File: config.mk
export PLATFORM = asap7
export DESIGN_NAME = alu_arbiter
export DESIGN_NICKNAME = d
export VERILOG_FILES = /design/src/rtl/alu_arbiter_pkg.sv /design/src/rtl/alu_arbiter_rr_arbiter2.sv /design/src/rtl/alu_arbiter.sv
export SDC_FILE = /design/constraint.sdc
export NUM_CORES = 1
export LEC_CHECK = 0
export ABC_AREA = 1
export BUFFER_PORTS_ARGS = -buffer_cell BUFx2_ASAP7_75t_R
export CORE_MARGIN = 1
export CORE_UTILIZATION = 51
export CORNER = BC
export CTS_CLUSTER_DIAMETER = 10
export DETAILED_ROUTE_END_ITERATION = 10
export GPL_ROUTABILITY_DRIVEN = 0
export PLACE_DENSITY = 0.83
export SLEW_MARGIN = 5
export SYNTH_ARGS = -nofsm -noshare
export SYNTH_HDL_FRONTEND = slang
export SYNTH_SLANG_ARGS = --single-unit
File: constraint.sdc
# times in ps, capacitances in fF
create_clock -name clk -period 290 [get_ports clk]
set_input_delay 72.5 -clock clk [delete_from_list [all_inputs] [get_ports clk]]
set_output_delay 72.5 -clock clk [all_outputs]
set_load 2 [all_outputs]
File: src/rtl/alu_arbiter_pkg.sv
// rtl/alu_arbiter_pkg.sv - shared ALU select codes and arbiter state encoding
package alu_arbiter_pkg;

   // Select codes understood by the shared ALU
   localparam logic [3:0] ALU_AND = 4'b0000;
   localparam logic [3:0] ALU_OR  = 4'b0001;
   localparam logic [3:0] ALU_ADD = 4'b0010;
   localparam logic [3:0] ALU_SUB = 4'b0110;

   // Arbiter control states
   typedef enum logic [1:0] {
      ST_IDLE = 2'd0,
      ST_EXEC = 2'd1,
      ST_RESP = 2'd2
   } arb_state_e;

   // Any select code outside the four supported operations is illegal
   function automatic logic is_legal_op(input logic [3:0] op);
      return (op == ALU_AND) || (op == ALU_OR) || (op == ALU_ADD) || (op == ALU_SUB);
   endfunction

endpackage

File: src/rtl/alu_arbiter_rr_arbiter2.sv
// rtl/alu_arbiter_rr_arbiter2.sv - two-way round-robin grant, one-hot output
module rr_arbiter2 (
   input  logic       valid0,
   input  logic       valid1,
   input  logic       last_grant,
   output logic [1:0] grant
);

   // A tie goes to the requester that was not granted last; a lone valid always wins
   always_comb begin
      grant = 2'b00;
      if (valid0 && valid1) begin
         grant = last_grant ? 2'b01 : 2'b10;
      end else begin
         grant = {valid1, valid0};
      end
   end

endmodule

File: src/rtl/alu_arbiter.sv
// rtl/alu_arbiter.sv - two-requester front end time-sharing one external ALU
module alu_arbiter
   import alu_arbiter_pkg::*;
#(
   parameter int N = 32
) (
   input  logic         clk,
   input  logic         rst_n,
   input  logic         req0_valid,
   output logic         req0_ready,
   input  logic [N-1:0] req0_a,
   input  logic [N-1:0] req0_b,
   input  logic [3:0]   req0_op,
   input  logic         req1_valid,
   output logic         req1_ready,
   input  logic [N-1:0] req1_a,
   input  logic [N-1:0] req1_b,
   input  logic [3:0]   req1_op,
   output logic [N-1:0] alu_a,
   output logic [N-1:0] alu_b,
   output logic [3:0]   alu_sel,
   input  logic [N-1:0] alu_result,
   input  logic         alu_zero,
   output logic         rsp_valid,
   input  logic         rsp_ready,
   output logic         rsp_id,
   output logic [N-1:0] rsp_result,
   output logic         rsp_zero,
   output logic         rsp_err,
   output logic         busy
);

   arb_state_e   state_q, state_d;
   logic         last_q, last_d;
   logic [N-1:0] a_q, a_d;
   logic [N-1:0] b_q, b_d;
   logic [3:0]   op_q, op_d;
   logic         id_q, id_d;
   logic [N-1:0] rsp_result_q, rsp_result_d;
   logic         rsp_zero_q, rsp_zero_d;
   logic         rsp_err_q, rsp_err_d;
   logic         rsp_id_q, rsp_id_d;
   logic [1:0]   grant;
   logic         op_legal;

   rr_arbiter2 u_rr (
      .valid0     (req0_valid),
      .valid1     (req1_valid),
      .last_grant (last_q),
      .grant      (grant)
   );

   assign op_legal = is_legal_op(op_q);

   // Next-state, capture and ALU/response drive for the IDLE -> EXEC -> RESP cycle
   always_comb begin
      state_d      = state_q;
      last_d       = last_q;
      a_d          = a_q;
      b_d          = b_q;
      op_d         = op_q;
      id_d         = id_q;
      rsp_result_d = rsp_result_q;
      rsp_zero_d   = rsp_zero_q;
      rsp_err_d    = rsp_err_q;
      rsp_id_d     = rsp_id_q;
      req0_ready   = 1'b0;
      req1_ready   = 1'b0;
      alu_a        = '0;
      alu_b        = '0;
      alu_sel      = 4'b0000;
      rsp_valid    = 1'b0;

      case (state_q)
         ST_IDLE: begin
            // rst_n gating keeps both readys low throughout reset
            if (rst_n && (grant != 2'b00)) begin
               req0_ready = grant[0];
               req1_ready = grant[1];
               a_d        = grant[1] ? req1_a  : req0_a;
               b_d        = grant[1] ? req1_b  : req0_b;
               op_d       = grant[1] ? req1_op : req0_op;
               id_d       = grant[1];
               last_d     = grant[1];
               state_d    = ST_EXEC;
            end
         end
         ST_EXEC: begin
            alu_a    = a_q;
            alu_b    = b_q;
            rsp_id_d = id_q;
            state_d  = ST_RESP;
            if (op_legal) begin
               alu_sel      = op_q;
               rsp_result_d = alu_result;
               rsp_zero_d   = alu_zero;
               rsp_err_d    = 1'b0;
            end else begin
               rsp_result_d = '0;
               rsp_zero_d   = 1'b1;
               rsp_err_d    = 1'b1;
            end
         end
         ST_RESP: begin
            rsp_valid = 1'b1;
            if (rsp_ready) begin
               state_d = ST_IDLE;
            end
         end
         default: begin
            state_d = ST_IDLE;
         end
      endcase
   end

   // State and captured-operand registers; reset drops any in-flight operation
   always_ff @(posedge clk) begin
      if (!rst_n) begin
         state_q      <= ST_IDLE;
         last_q       <= 1'b1;
         a_q          <= '0;
         b_q          <= '0;
         op_q         <= 4'b0000;
         id_q         <= 1'b0;
         rsp_result_q <= '0;
         rsp_zero_q   <= 1'b0;
         rsp_err_q    <= 1'b0;
         rsp_id_q     <= 1'b0;
      end else begin
         state_q      <= state_d;
         last_q       <= last_d;
         a_q          <= a_d;
         b_q          <= b_d;
         op_q         <= op_d;
         id_q         <= id_d;
         rsp_result_q <= rsp_result_d;
         rsp_zero_q   <= rsp_zero_d;
         rsp_err_q    <= rsp_err_d;
         rsp_id_q     <= rsp_id_d;
      end
   end

   assign rsp_result = rsp_result_q;
   assign rsp_zero   = rsp_zero_q;
   assign rsp_err    = rsp_err_q;
   assign rsp_id     = rsp_id_q;
   assign busy       = (state_q != ST_IDLE);

endmodule

==> summary.md, run 1 <==
| Metric | Value |
|---|---|
| Status | `finished, final reports clean` |
| Initial Util | `51.9%` |
| Min Tclk post-route | `between 200 and 300 ps` |
| Area of the core | `roughly 180 um^2` |
| Worst reg2reg setup slack | `about 76 ps` |
| Peak VDD IR | `slightly below 5 mV` |
| 1st-iter DRT viols | `between 100 and 150` |
| Max clock buf depth | `2` |
| Final Max Tran Viols | `0` |
| WL final | `2.15 mm` |
| Antenna cells | `0` |
| First-pass GRT wire length | `around 3.4 mm` |
| Setup TNS | `0 ps` |
| Row cnt | `49` |
| Primary FF master, synth | `DFFHQNx1` |
| Slew HR | `a little over a third` |
| WL M3 | `slightly above 900 um` |
| Hold Crit Start | `alu_zero` |
| Synth area leaders | `DFFHQNx1 (34%), NOR2x1 (17%), OAI21x1 (14%), NAND2x1 (11%), AOI21x1 (8.2%)` |
| Vias | `just over 7000` |
| Hold_buf cts | `0` |
| IO Port Bufs | `~280` |
| Number of global-route vias before repair | `a little under 7000` |
| Syn_nets | `929` |
| Largest family of logic cells by synthesized area | `simple AND/OR/NAND/NOR gates` |
| Die area | `between 200 and 250 um^2` |
| Root buf cell | `BUFx4` |
| Fin. Hold Viols | `0` |
| Least-Margin Pin Slew | `207 ps` |
| Drt wl/cell | `between 1.5 and 2 um` |
| Crit end category | `output port` |
| Die W | `~15 um` |
| # resized after CTS | `0` |
| Critical path class | `flip-flop to output port` |
| Clock skew | `between 2 and 3 ps` |
| Top cell type's share of synthesized area | `about a third` |
| Synth cell count leaders | `NOR2x1 (176), NAND2x1 (119), OAI21x1 (108), DFFHQNx1 (107), AOI21x1 (65)` |
| DR DRC count | `0` |
| Power density of the placed cells | `roughly 13000 nW/um^2` |
| Xor/xnor cell area share of the yosys netlist | `0%` |
| Hold Path Class | `input pin to flip-flop` |
| Final period util | `a little over nine tenths` |
| Critical Path Source Type | `flip-flop` |
| WL M4 | `between 300 and 400 um` |
| Yosys top cell by area | `DFFHQNx1` |
| Worst-path clk slew | `about 23 ps` |
| # clock sinks | `107` |
| WHS Endpoint | `rsp_zero` |
| Total chip power | `0.00152 W` |
| Number of synthesized register bits | `approximately 110` |
| I/O pins | `281` |
| Worst Path Max Fanout | `32` |
| Largest net degree at the start of global routing | `a little under 70` |
| Mapped Area | `between 90 and 100 um^2` |
| Grt ovf | `0` |
| WL M2 | `roughly 790 um` |
| Syn Inst Count | `about 760` |
| Pleak | `just under 70 nW` |
| Adder-cell share of the synthesized area | `0%` |
| Dpl ws | `53.3 ps` |
| RR Startpoint | `last_q` |
| Hold Path Stages | `3` |
| Area grow syn2layout | `25.9%` |
| Unrepaired setup endpoints after global routing | `no` |
| FFs w/ async S/R, synth | `0%` |
| YS warnings | `1` |
| RR Endpoint | `op_q[1]` |
| Worst Reg-to-Reg Cells | `4` |
| Post-synthesis sequential area ratio | `between 30% and 40%` |
| Post-synthesis simple-gate area fraction | `a little over a third` |
| H-tree levels | `3` |
| Mean area per synthesized cell | `0.122 um^2` |
| First-pass iteration count of the detailed router | `3` |
| Most numerous cell in the Yosys netlist | `NOR2x1` |
| Share of layout cells above drive strength 1 | `34.0%` |
| Fillers | `roughly 980` |
| Tot GR Track Use | `11.1%` |
| Fmax | `roughly 3.6 GHz` |
| Data required time at the worst endpoint | `roughly 220 ps` |
| Clock insertion delay at the later pin of the skew report | `between 40 and 50 ps` |
| CTS tree | `done` |
| Post-synthesis compound-gate area fraction | `~22%` |
| Max Cap Viol | `0` |
| Vias per cell | `around 6.4` |
| Die Y | `between 15 and 20 um` |
| Nets | `~1200` |
| DRT antenna net count | `0` |
| Post-CTS Setup Inserts | `0` |
| Top routing layer used | `M5` |
| Final worst setup slack | `between 10 and 15 ps` |
| DP Wirelength | `1.65 mm` |
| Critical Path AT | `roughly 210 ps` |
| Setup-failing EPs final | `0` |
| Synth unique cells | `18` |
| TritonCTS Buffers | `9` |
==> layout by cell type, fill, tap and decap left out, drive strengths merged <==
cell	netlist	final
AND2	17	17
AND3	4	4
AO21	4	4
AOI21	65	65
BUF	57	319
DFFHQN	107	107
INV	62	64
NAND2	119	119
NAND3	32	32
NOR2	177	177
OA21	1	1
OAI21	108	108
OR2	1	1
TIELO	1	1
==> registers in the layout, summed over array words and instances (netlist names), 2 cells and up <==
register    count
a_q            32
b_q            32
op_q            4
rsp_result     32
state_q         2
==> metal layers <==
metal	GRT usage, %	vias up
M1	-	2880
M2	25.3	3654
M3	19.4	508
M4	4.89	151
M5	5.15	0
M6	0	0
M7	0	-
==> worst max path at each step <==
| stage | slack (ps) | depth (start not counted) | startpoint | endpoint |
|---|---|---|---|---|
| 3_3_place_gp | 54 | 7 | req0_valid | a_q[16] |
| 4_1_cts | 17 | 5 | state_q[0] | alu_b[6] |
| 6_report | 12 | 5 | state_q[0] | alu_b[27] |
| 2_1_floorplan | 33 | 5 | req0_valid | req0_ready |
| 3_5_place_dp | 53 | 7 | req0_valid | a_q[16] |
| 5_1_grt | 5 | 5 | state_q[0] | alu_b[24] |
==> critical path, stage by stage, from the launching register on <==
cell and delay [ps]:
DFFHQNx1 43, INVx1 16, NAND2x2 20, BUFx6f 28, NOR2x1 14, BUFx2 18
==> final cells by class <==
cell class	instances	area [um^2]	area share, %
clock buffers	13	1.78	1.54
clock inverters	2	0.175	0.151
inverters	62	2.77	2.39
multi-input cells	528	53.8	46.4
flip-flops and latches	107	31.2	27.0
well taps	98	2.86	2.47
tie cells	1	0.0437	0.0378
repair buffers	306	23.2	20.0
==> kinds of logic (layout without fill, tap and decap cells) <==
group | count (synthesis) | count (layout)
compound gates | 178 | 178
buf+inv | 119 | 383
simple gates | 350 | 350
flops | 107 | 107
other cells | 1 | 1
==> through the flow <==
stage                     area [um^2]  utilization, %  std cells  hold WS [ps]
after global routing              116            65.3       1117          29.1
final                             116            65.3       1117          33.0
after CTS                         116            65.3       1117          30.1
after floorplan                  91.9               -        755          34.7
after detailed placement          114            64.2       1102          35.8
after global placement            114            64.2       1102          35.1
==> power breakdown <==
| part | internal, W | switching (W) | leakage (nW) |
|---|---|---|---|
| Combinational | 0.000190 | 0.000285 | 48.3 |
| Clock | 0.000161 | 0.000188 | 1.63 |
| Sequential | 0.000647 | 0.0000452 | 17.2 |
| Total | 0.000998 | 0.000519 | 67.2 |
(Power assumes the default switching activity.)
==> run 2, diff against run 1 <==
- CELL_PAD_IN_SITES_DETAIL_PLACEMENT: unset -> 0
- CELL_PAD_IN_SITES_GLOBAL_PLACEMENT: unset -> 2
- CORE_UTILIZATION: 51 -> 30
- PLACE_DENSITY: 0.83 -> unset
- PLACE_DENSITY_LB_ADDON: unset -> 0.1
- TNS_END_PERCENT: unset -> 50
==> summary.md, run 2 (synthesized netlist as in run 1, its figures left out) <==
| Metric | Value |
|---|---|
| Largest net degree at the start of global routing | `between 60 and 70` |
| Crit-path cells | `INVx1 -> NAND2x2 -> BUFx3 -> BUFx4f -> NOR2x1 -> BUFx2` |
| Critical path class | `flip-flop to output port` |
| Crit end category | `output port` |
| Fillers | `approximately 1700` |
| Data required time at the worst endpoint | `about 220 ps` |
| Comb power frac | `approximately a third` |
| 1st-iter DRT viols | `between 60 and 70` |
| DP Wirelength | `~1.8 mm` |
| Switch share | `36.2%` |
| Number of global-route vias before repair | `about 7200` |
| IO Port Bufs | `around 280` |
| First-pass iteration count of the detailed router | `4` |
| Peak VDD IR | `3.02 mV` |
| Area grow syn2layout | `27.4%` |
| Tot GR Track Use | `8.20%` |
| DR DRC count | `0` |
| Final instance count without filler cells | `roughly 1100` |
| Max Cap Viol | `0` |
| Total placed cells including tap cells | `1123` |
| Most frequent cells in the layout | `BUFx2 (279), NOR2x1 (171), NAND2x1 (118), OAI21x1 (108), DFFHQNx1 (107)` |
| CTS tree | `done` |
| Hold Crit Start | `req1_b[17]` |
| WL M3 | `approximately 1.1 mm` |
| WL M2 | `about 1.0 mm` |
| Nets | `1183` |
| Share of layout cells above drive strength 1 | `between 30% and 40%` |
| Die W | `a little under 20 um` |
| I/O pins | `281` |
| WL final | `between 2 and 3 mm` |
| Slew HR | `a little under half` |
| Critical Path Source | `state_q[0]` |
| Drt wl/cell | `roughly 2.2 um` |
| Min Tclk post-route | `between 200 and 300 ps` |
| Hold Path Class | `input pin to flip-flop` |
| CP max-delay cell | `DFFHQNx1` |
| Critical Path Source Type | `flip-flop` |
| Worst Path Max Fanout | `15` |
| Fmax | `around 3.6 GHz` |
| Least-Margin Pin Slew | `between 150 and 200 ps` |
| TritonCTS Buffers | `9` |
| # clock sinks | `between 100 and 150` |
| Vias | `around 7100` |
| Pleak | `between 60 and 70 nW` |
| Power Internal | `0.000980 W` |
| Multi-input gate area | `around 54 um^2` |
| First-pass GRT wire length | `a little under 4 mm` |
| Hold_buf cts | `0` |
| Power density of the placed cells | `13100 nW/um^2` |
| Max clock buf depth | `2` |
| Root buf cell | `BUFx4` |
| Clock power frac | `approximately a quarter` |
| Reg area | `31.2 um^2` |
| Die Y | `slightly below 20 um` |
| Setup-failing EPs final | `0` |
| Final period util | `between 90% and 100%` |
| Critical Path AT | `~210 ps` |
| Die area | `about 380 um^2` |
| Commonest non-fill, non-tap cell in the layout | `BUFx2` |
| Dpl ws | `roughly 57 ps` |
| Status | `finished, final reports clean` |
| Grt ovf | `0` |
| Clock skew | `roughly 4.9 ps` |
| Reg power frac | `roughly 45%` |
| Initial Util | `roughly 30%` |
| WL M4 | `274 um` |
| CP bufs+invs | `4` |
| Setup TNS | `0 ps` |
| Clock insertion delay at the later pin of the skew report | `roughly 53 ps` |
| Vias per cell | `approximately 6.2` |
| Post-route core utilization | `38.9%` |
| Critical path's top delay family | `buffers and inverters` |
| Final Max Tran Viols | `0` |
| Fin. Hold Viols | `0` |
| Critical Path Max Stage Delay | `43 ps` |
| Final worst setup slack | `roughly 9.8 ps` |
| Row cnt | `64` |
| H-tree levels | `3` |
| Worst-path clk slew | `approximately 27 ps` |
| RR Startpoint | `op_q[1]` |
| Antenna cells | `0` |
| DRT antenna net count | `0` |
| Area of the core | `approximately 300 um^2` |
| Switching pwr | `around 0.00056 W` |
| Unrepaired setup endpoints after global routing | `no` |
## run 2: changes by cell type in the layout (fill, tap and decap cells not counted), sizes merged
| cell | change |
|---|---|
| BUF | -9 |
| CKINVDC | +2 |
| INV | +2 |
## run 2: tightest hold or removal path: stages
cell and delay [ps]:
BUFx2 11, NOR2x1 8, OAI21x1 6
## run 2: area by class of cell
class	instances	share of cell area [%]
Clock buffer	10	1.16
Clock inverter	6	0.884
Inverter	62	2.36
Multi-Input combinational cell	528	46.1
Sequential cell	107	26.6
Tap cell	128	3.19
Tie cell	1	0.0373
Timing Repair Buffer	300	19.7
## run 2: routing by layer
layer / GRT usage [%] / part of all wire [%] / up-vias
M1: - / - / 2869
M2: 18.6 / 41 / 3643
M3: 14.1 / 42 / 386
M4: 4.49 / 11 / 166
M5: 3.53 / 6.4 / 0
M6: 0 / 0 / 0
M7: 0 / 0 / -
## run 2: path summary, 6_finish.rpt
| path | slack, ps | endpoint | cells after the start |
|---|---|---|---|
| setup / recovery | 10 | alu_b[2] | 6 |
| hold / removal | 31 | b_q[17] | 3 |
| setup reg to reg | 70 | rsp_result[31] | 6 |
| hold reg to reg | 39 | rsp_id | 1 |
## run 2: what timing repair did
item                                    in CTS  in global routing
setup buffers                                0                  3
resized for setup                            0                  7
endpoints found under the setup margin       0                 35
endpoints found under the hold margin        0                  0
## run 2: power groups by stage
| stage | clock network (W) | registers (W) | logic, W |
|---|---|---|---|
| after floorplan | 0 | 0.000711 | 0.000343 |
| after global placement | 0 | 0.000715 | 0.000484 |
| after detailed placement | 0 | 0.000715 | 0.000483 |
| after CTS | 0.000370 | 0.000693 | 0.000484 |
| after global routing | 0.000383 | 0.000698 | 0.000512 |
| final | 0.000358 | 0.000694 | 0.000484 |
## run 2: stage by stage
| step | power (W) | hold slack [ps] | instance area, um^2 |
|---|---|---|---|
| floorplan | 0.00105 | 34.7 | 91.9 |
| global placement | 0.00120 | 38.3 | 114 |
| detailed placement | 0.00120 | 38.7 | 114 |
| CTS | 0.00155 | 28.8 | 117 |
| global route | 0.00159 | 27.6 | 117 |
| finish | 0.00154 | 30.6 | 117 |
==> run 3, diff against run 2 <==
- CORE_MARGIN: 1 -> 2
==> summary.md, run 3 (synthesized netlist as in run 1, its figures left out) <==
| Metric | Value |
|---|---|
| Crit path depth | `7` |
| Drt wl/cell | `between 2 and 2.5 um` |
| Hold_buf cts | `0` |
| Critical Path AT | `about 210 ps` |
| Clock insertion delay at the later pin of the skew report | `approximately 52 ps` |
| First-pass GRT wire length | `between 4 and 5 mm` |
| Max clock buf depth | `2` |
| Critical Path Source Type | `flip-flop` |
| Clock skew | `between 4 and 5 ps` |
| Fillers | `approximately 1700` |
| Largest net degree at the start of global routing | `between 60 and 70` |
| CTS tree | `done` |
| Worst-path clk slew | `30 ps` |
| Most frequent cells in the layout | `BUFx2 (279), NOR2x1 (174), NAND2x1 (118), OAI21x1 (108), DFFHQNx1 (106)` |
| DR DRC count | `0` |
| WL M4 | `402 um` |
| Initial Util | `30.5%` |
| Total placed cells including tap cells | `approximately 1100` |
| # clock sinks | `about 110` |
| CP max-delay cell | `DFFHQNx1` |
| TritonCTS Buffers | `9` |
| Fin. Hold Viols | `0` |
| RR Startpoint | `state_q[0]` |
| I/O pins | `about 280` |
| Hold Crit Start | `req1_a[14]` |
| Status | `finished, final reports clean` |
| WL M3 | `between 1 and 1.5 mm` |
| Number of global-route vias before repair | `just under 7000` |
| Worst Reg-to-Reg Cells | `8` |
| WL final | `approximately 2.9 mm` |
| Setup TNS | `0 ps` |
| Hold Path Class | `input pin to flip-flop` |
| Antenna cells | `0` |
| Die area | `463 um^2` |
| Vias per cell | `around 6.2` |
| DRT antenna net count | `0` |
| Worst Path Max Fanout | `12` |
| Die W | `between 20 and 25 um` |
| Hold Path Stages | `3` |
| Data required time at the worst endpoint | `between 200 and 250 ps` |
| WL M2 | `1.11 mm` |
| Pleak | `slightly below 70 nW` |
| Peak VDD IR | `slightly above 3 mV` |
| Share of layout cells above drive strength 1 | `between 30 and 40%` |
| Final Max Tran Viols | `0` |
| Crit-path cells | `INVx2 -> NAND2x2 -> BUFx6f -> BUFx12f -> NOR2x2 -> AND3x1 -> BUFx2` |
| Crit end category | `output port` |
| Critical path class | `flip-flop to output port` |
| Final instance count without filler cells | `between 1000 and 1500` |
| Max Cap Viol | `0` |
| 1st-iter DRT viols | `between 60 and 70` |
| Grt ovf | `0` |
| Die Y | `21.5 um` |
| CP bufs+invs | `4` |
| Final period util | `96.6%` |
| DP Wirelength | `around 2.2 mm` |
| Critical path's top delay family | `buffers and inverters` |
| First-pass iteration count of the detailed router | `4` |
| Unrepaired setup endpoints after global routing | `no` |
| Area grow syn2layout | `27.9%` |
| Setup-failing EPs final | `0` |
| Area of the core | `301 um^2` |
| Slew HR | `between 50% and 60%` |
| Commonest non-fill, non-tap cell in the layout | `BUFx2` |
| Root buf cell | `BUFx4` |
| Critical Path Max Stage Delay | `around 44 ps` |
| Vias | `7166` |
| IO Port Bufs | `roughly 280` |
| Nets | `approximately 1200` |
| Least-Margin Pin Slew | `roughly 160 ps` |
| Critical Path Source | `state_q[0]` |
| H-tree levels | `3` |
| Fmax | `between 3 and 4 GHz` |
| Tot GR Track Use | `between 7 and 8%` |
| Power density of the placed cells | `12700 nW/um^2` |
| Row cnt | `64` |
| Min Tclk post-route | `roughly 280 ps` |
[run 3: cell types whose count changed in the layout (fill, tap and decap cells not counted), sizes merged]
cell	before	now
CKINVDC	2	3
BUF	310	316
[run 3: worst reg2reg max path: stages, from the launching register on]
cell and delay [ps]:
DFFHQNx1 45, INVx2 11, NAND2x2 17, BUFx6f 18, BUFx12f 19, NOR2x2 15
BUFx6f 20, AND2x2 72, NOR2x1 8
[run 3: layer usage]
layer | global-route usage, % | vias up | part of all wire (%)
M7 | 0 | - | 0
M6 | 0 | 0 | 0
M5 | 3.67 | 0 | 8.5
M4 | 5.29 | 166 | 14
M3 | 12.2 | 419 | 38
M2 | 15.5 | 3698 | 39
M1 | - | 2883 | -
[run 3: where the power goes]
| part | internal, W | total [W] | switching (W) |
|---|---|---|---|
| Sequential | 0.000648 | 0.000693 | 0.0000454 |
| Combinational | 0.000195 | 0.000487 | 0.000292 |
| Clock | 0.0000965 | 0.000318 | 0.000222 |
| Total | 0.000940 | 0.00150 | 0.000559 |
[run 3: through the flow]
step                hold slack, ps  total power (W)  worst slack (ps)  area (um^2)  util (%)
CTS                           28.4          0.00151              1.31          117      38.8
finish                        29.2          0.00150              9.90          118      39.0
global placement              38.7          0.00120              55.8          115      38.0
floorplan                     34.7          0.00105              32.9         91.9         -
detailed placement            38.3          0.00120              56.6          115      38.0
global route                  25.4          0.00156              1.00          118      39.0
[run 3: worst paths after layout]
kind / endpoint / slack (ps)
max: alu_sel[1] / 10
min: a_q[14] / 29
max reg2reg: rsp_err / 59
min reg2reg: rsp_id / 37
[run 3: timing repair]
action / in CTS / in global routing
setup endpoints to repair: 0 / 21
gates resized for setup: 0 / 6
setup buffers: 0 / 5
[run 3: area by class of cell]
class                           instances  area [um^2]  share of cell area (%)
Tie cell                                1       0.0437                  0.0372
Inverter                               62         2.78                    2.37
Sequential cell                       107         31.2                    26.5
Multi-Input combinational cell        528         53.8                    45.7
Timing Repair Buffer                  307         23.8                    20.2
Clock buffer                            9        0.919                   0.781
Tap cell                              128         3.73                    3.17
Clock inverter                          7         1.34                    1.14
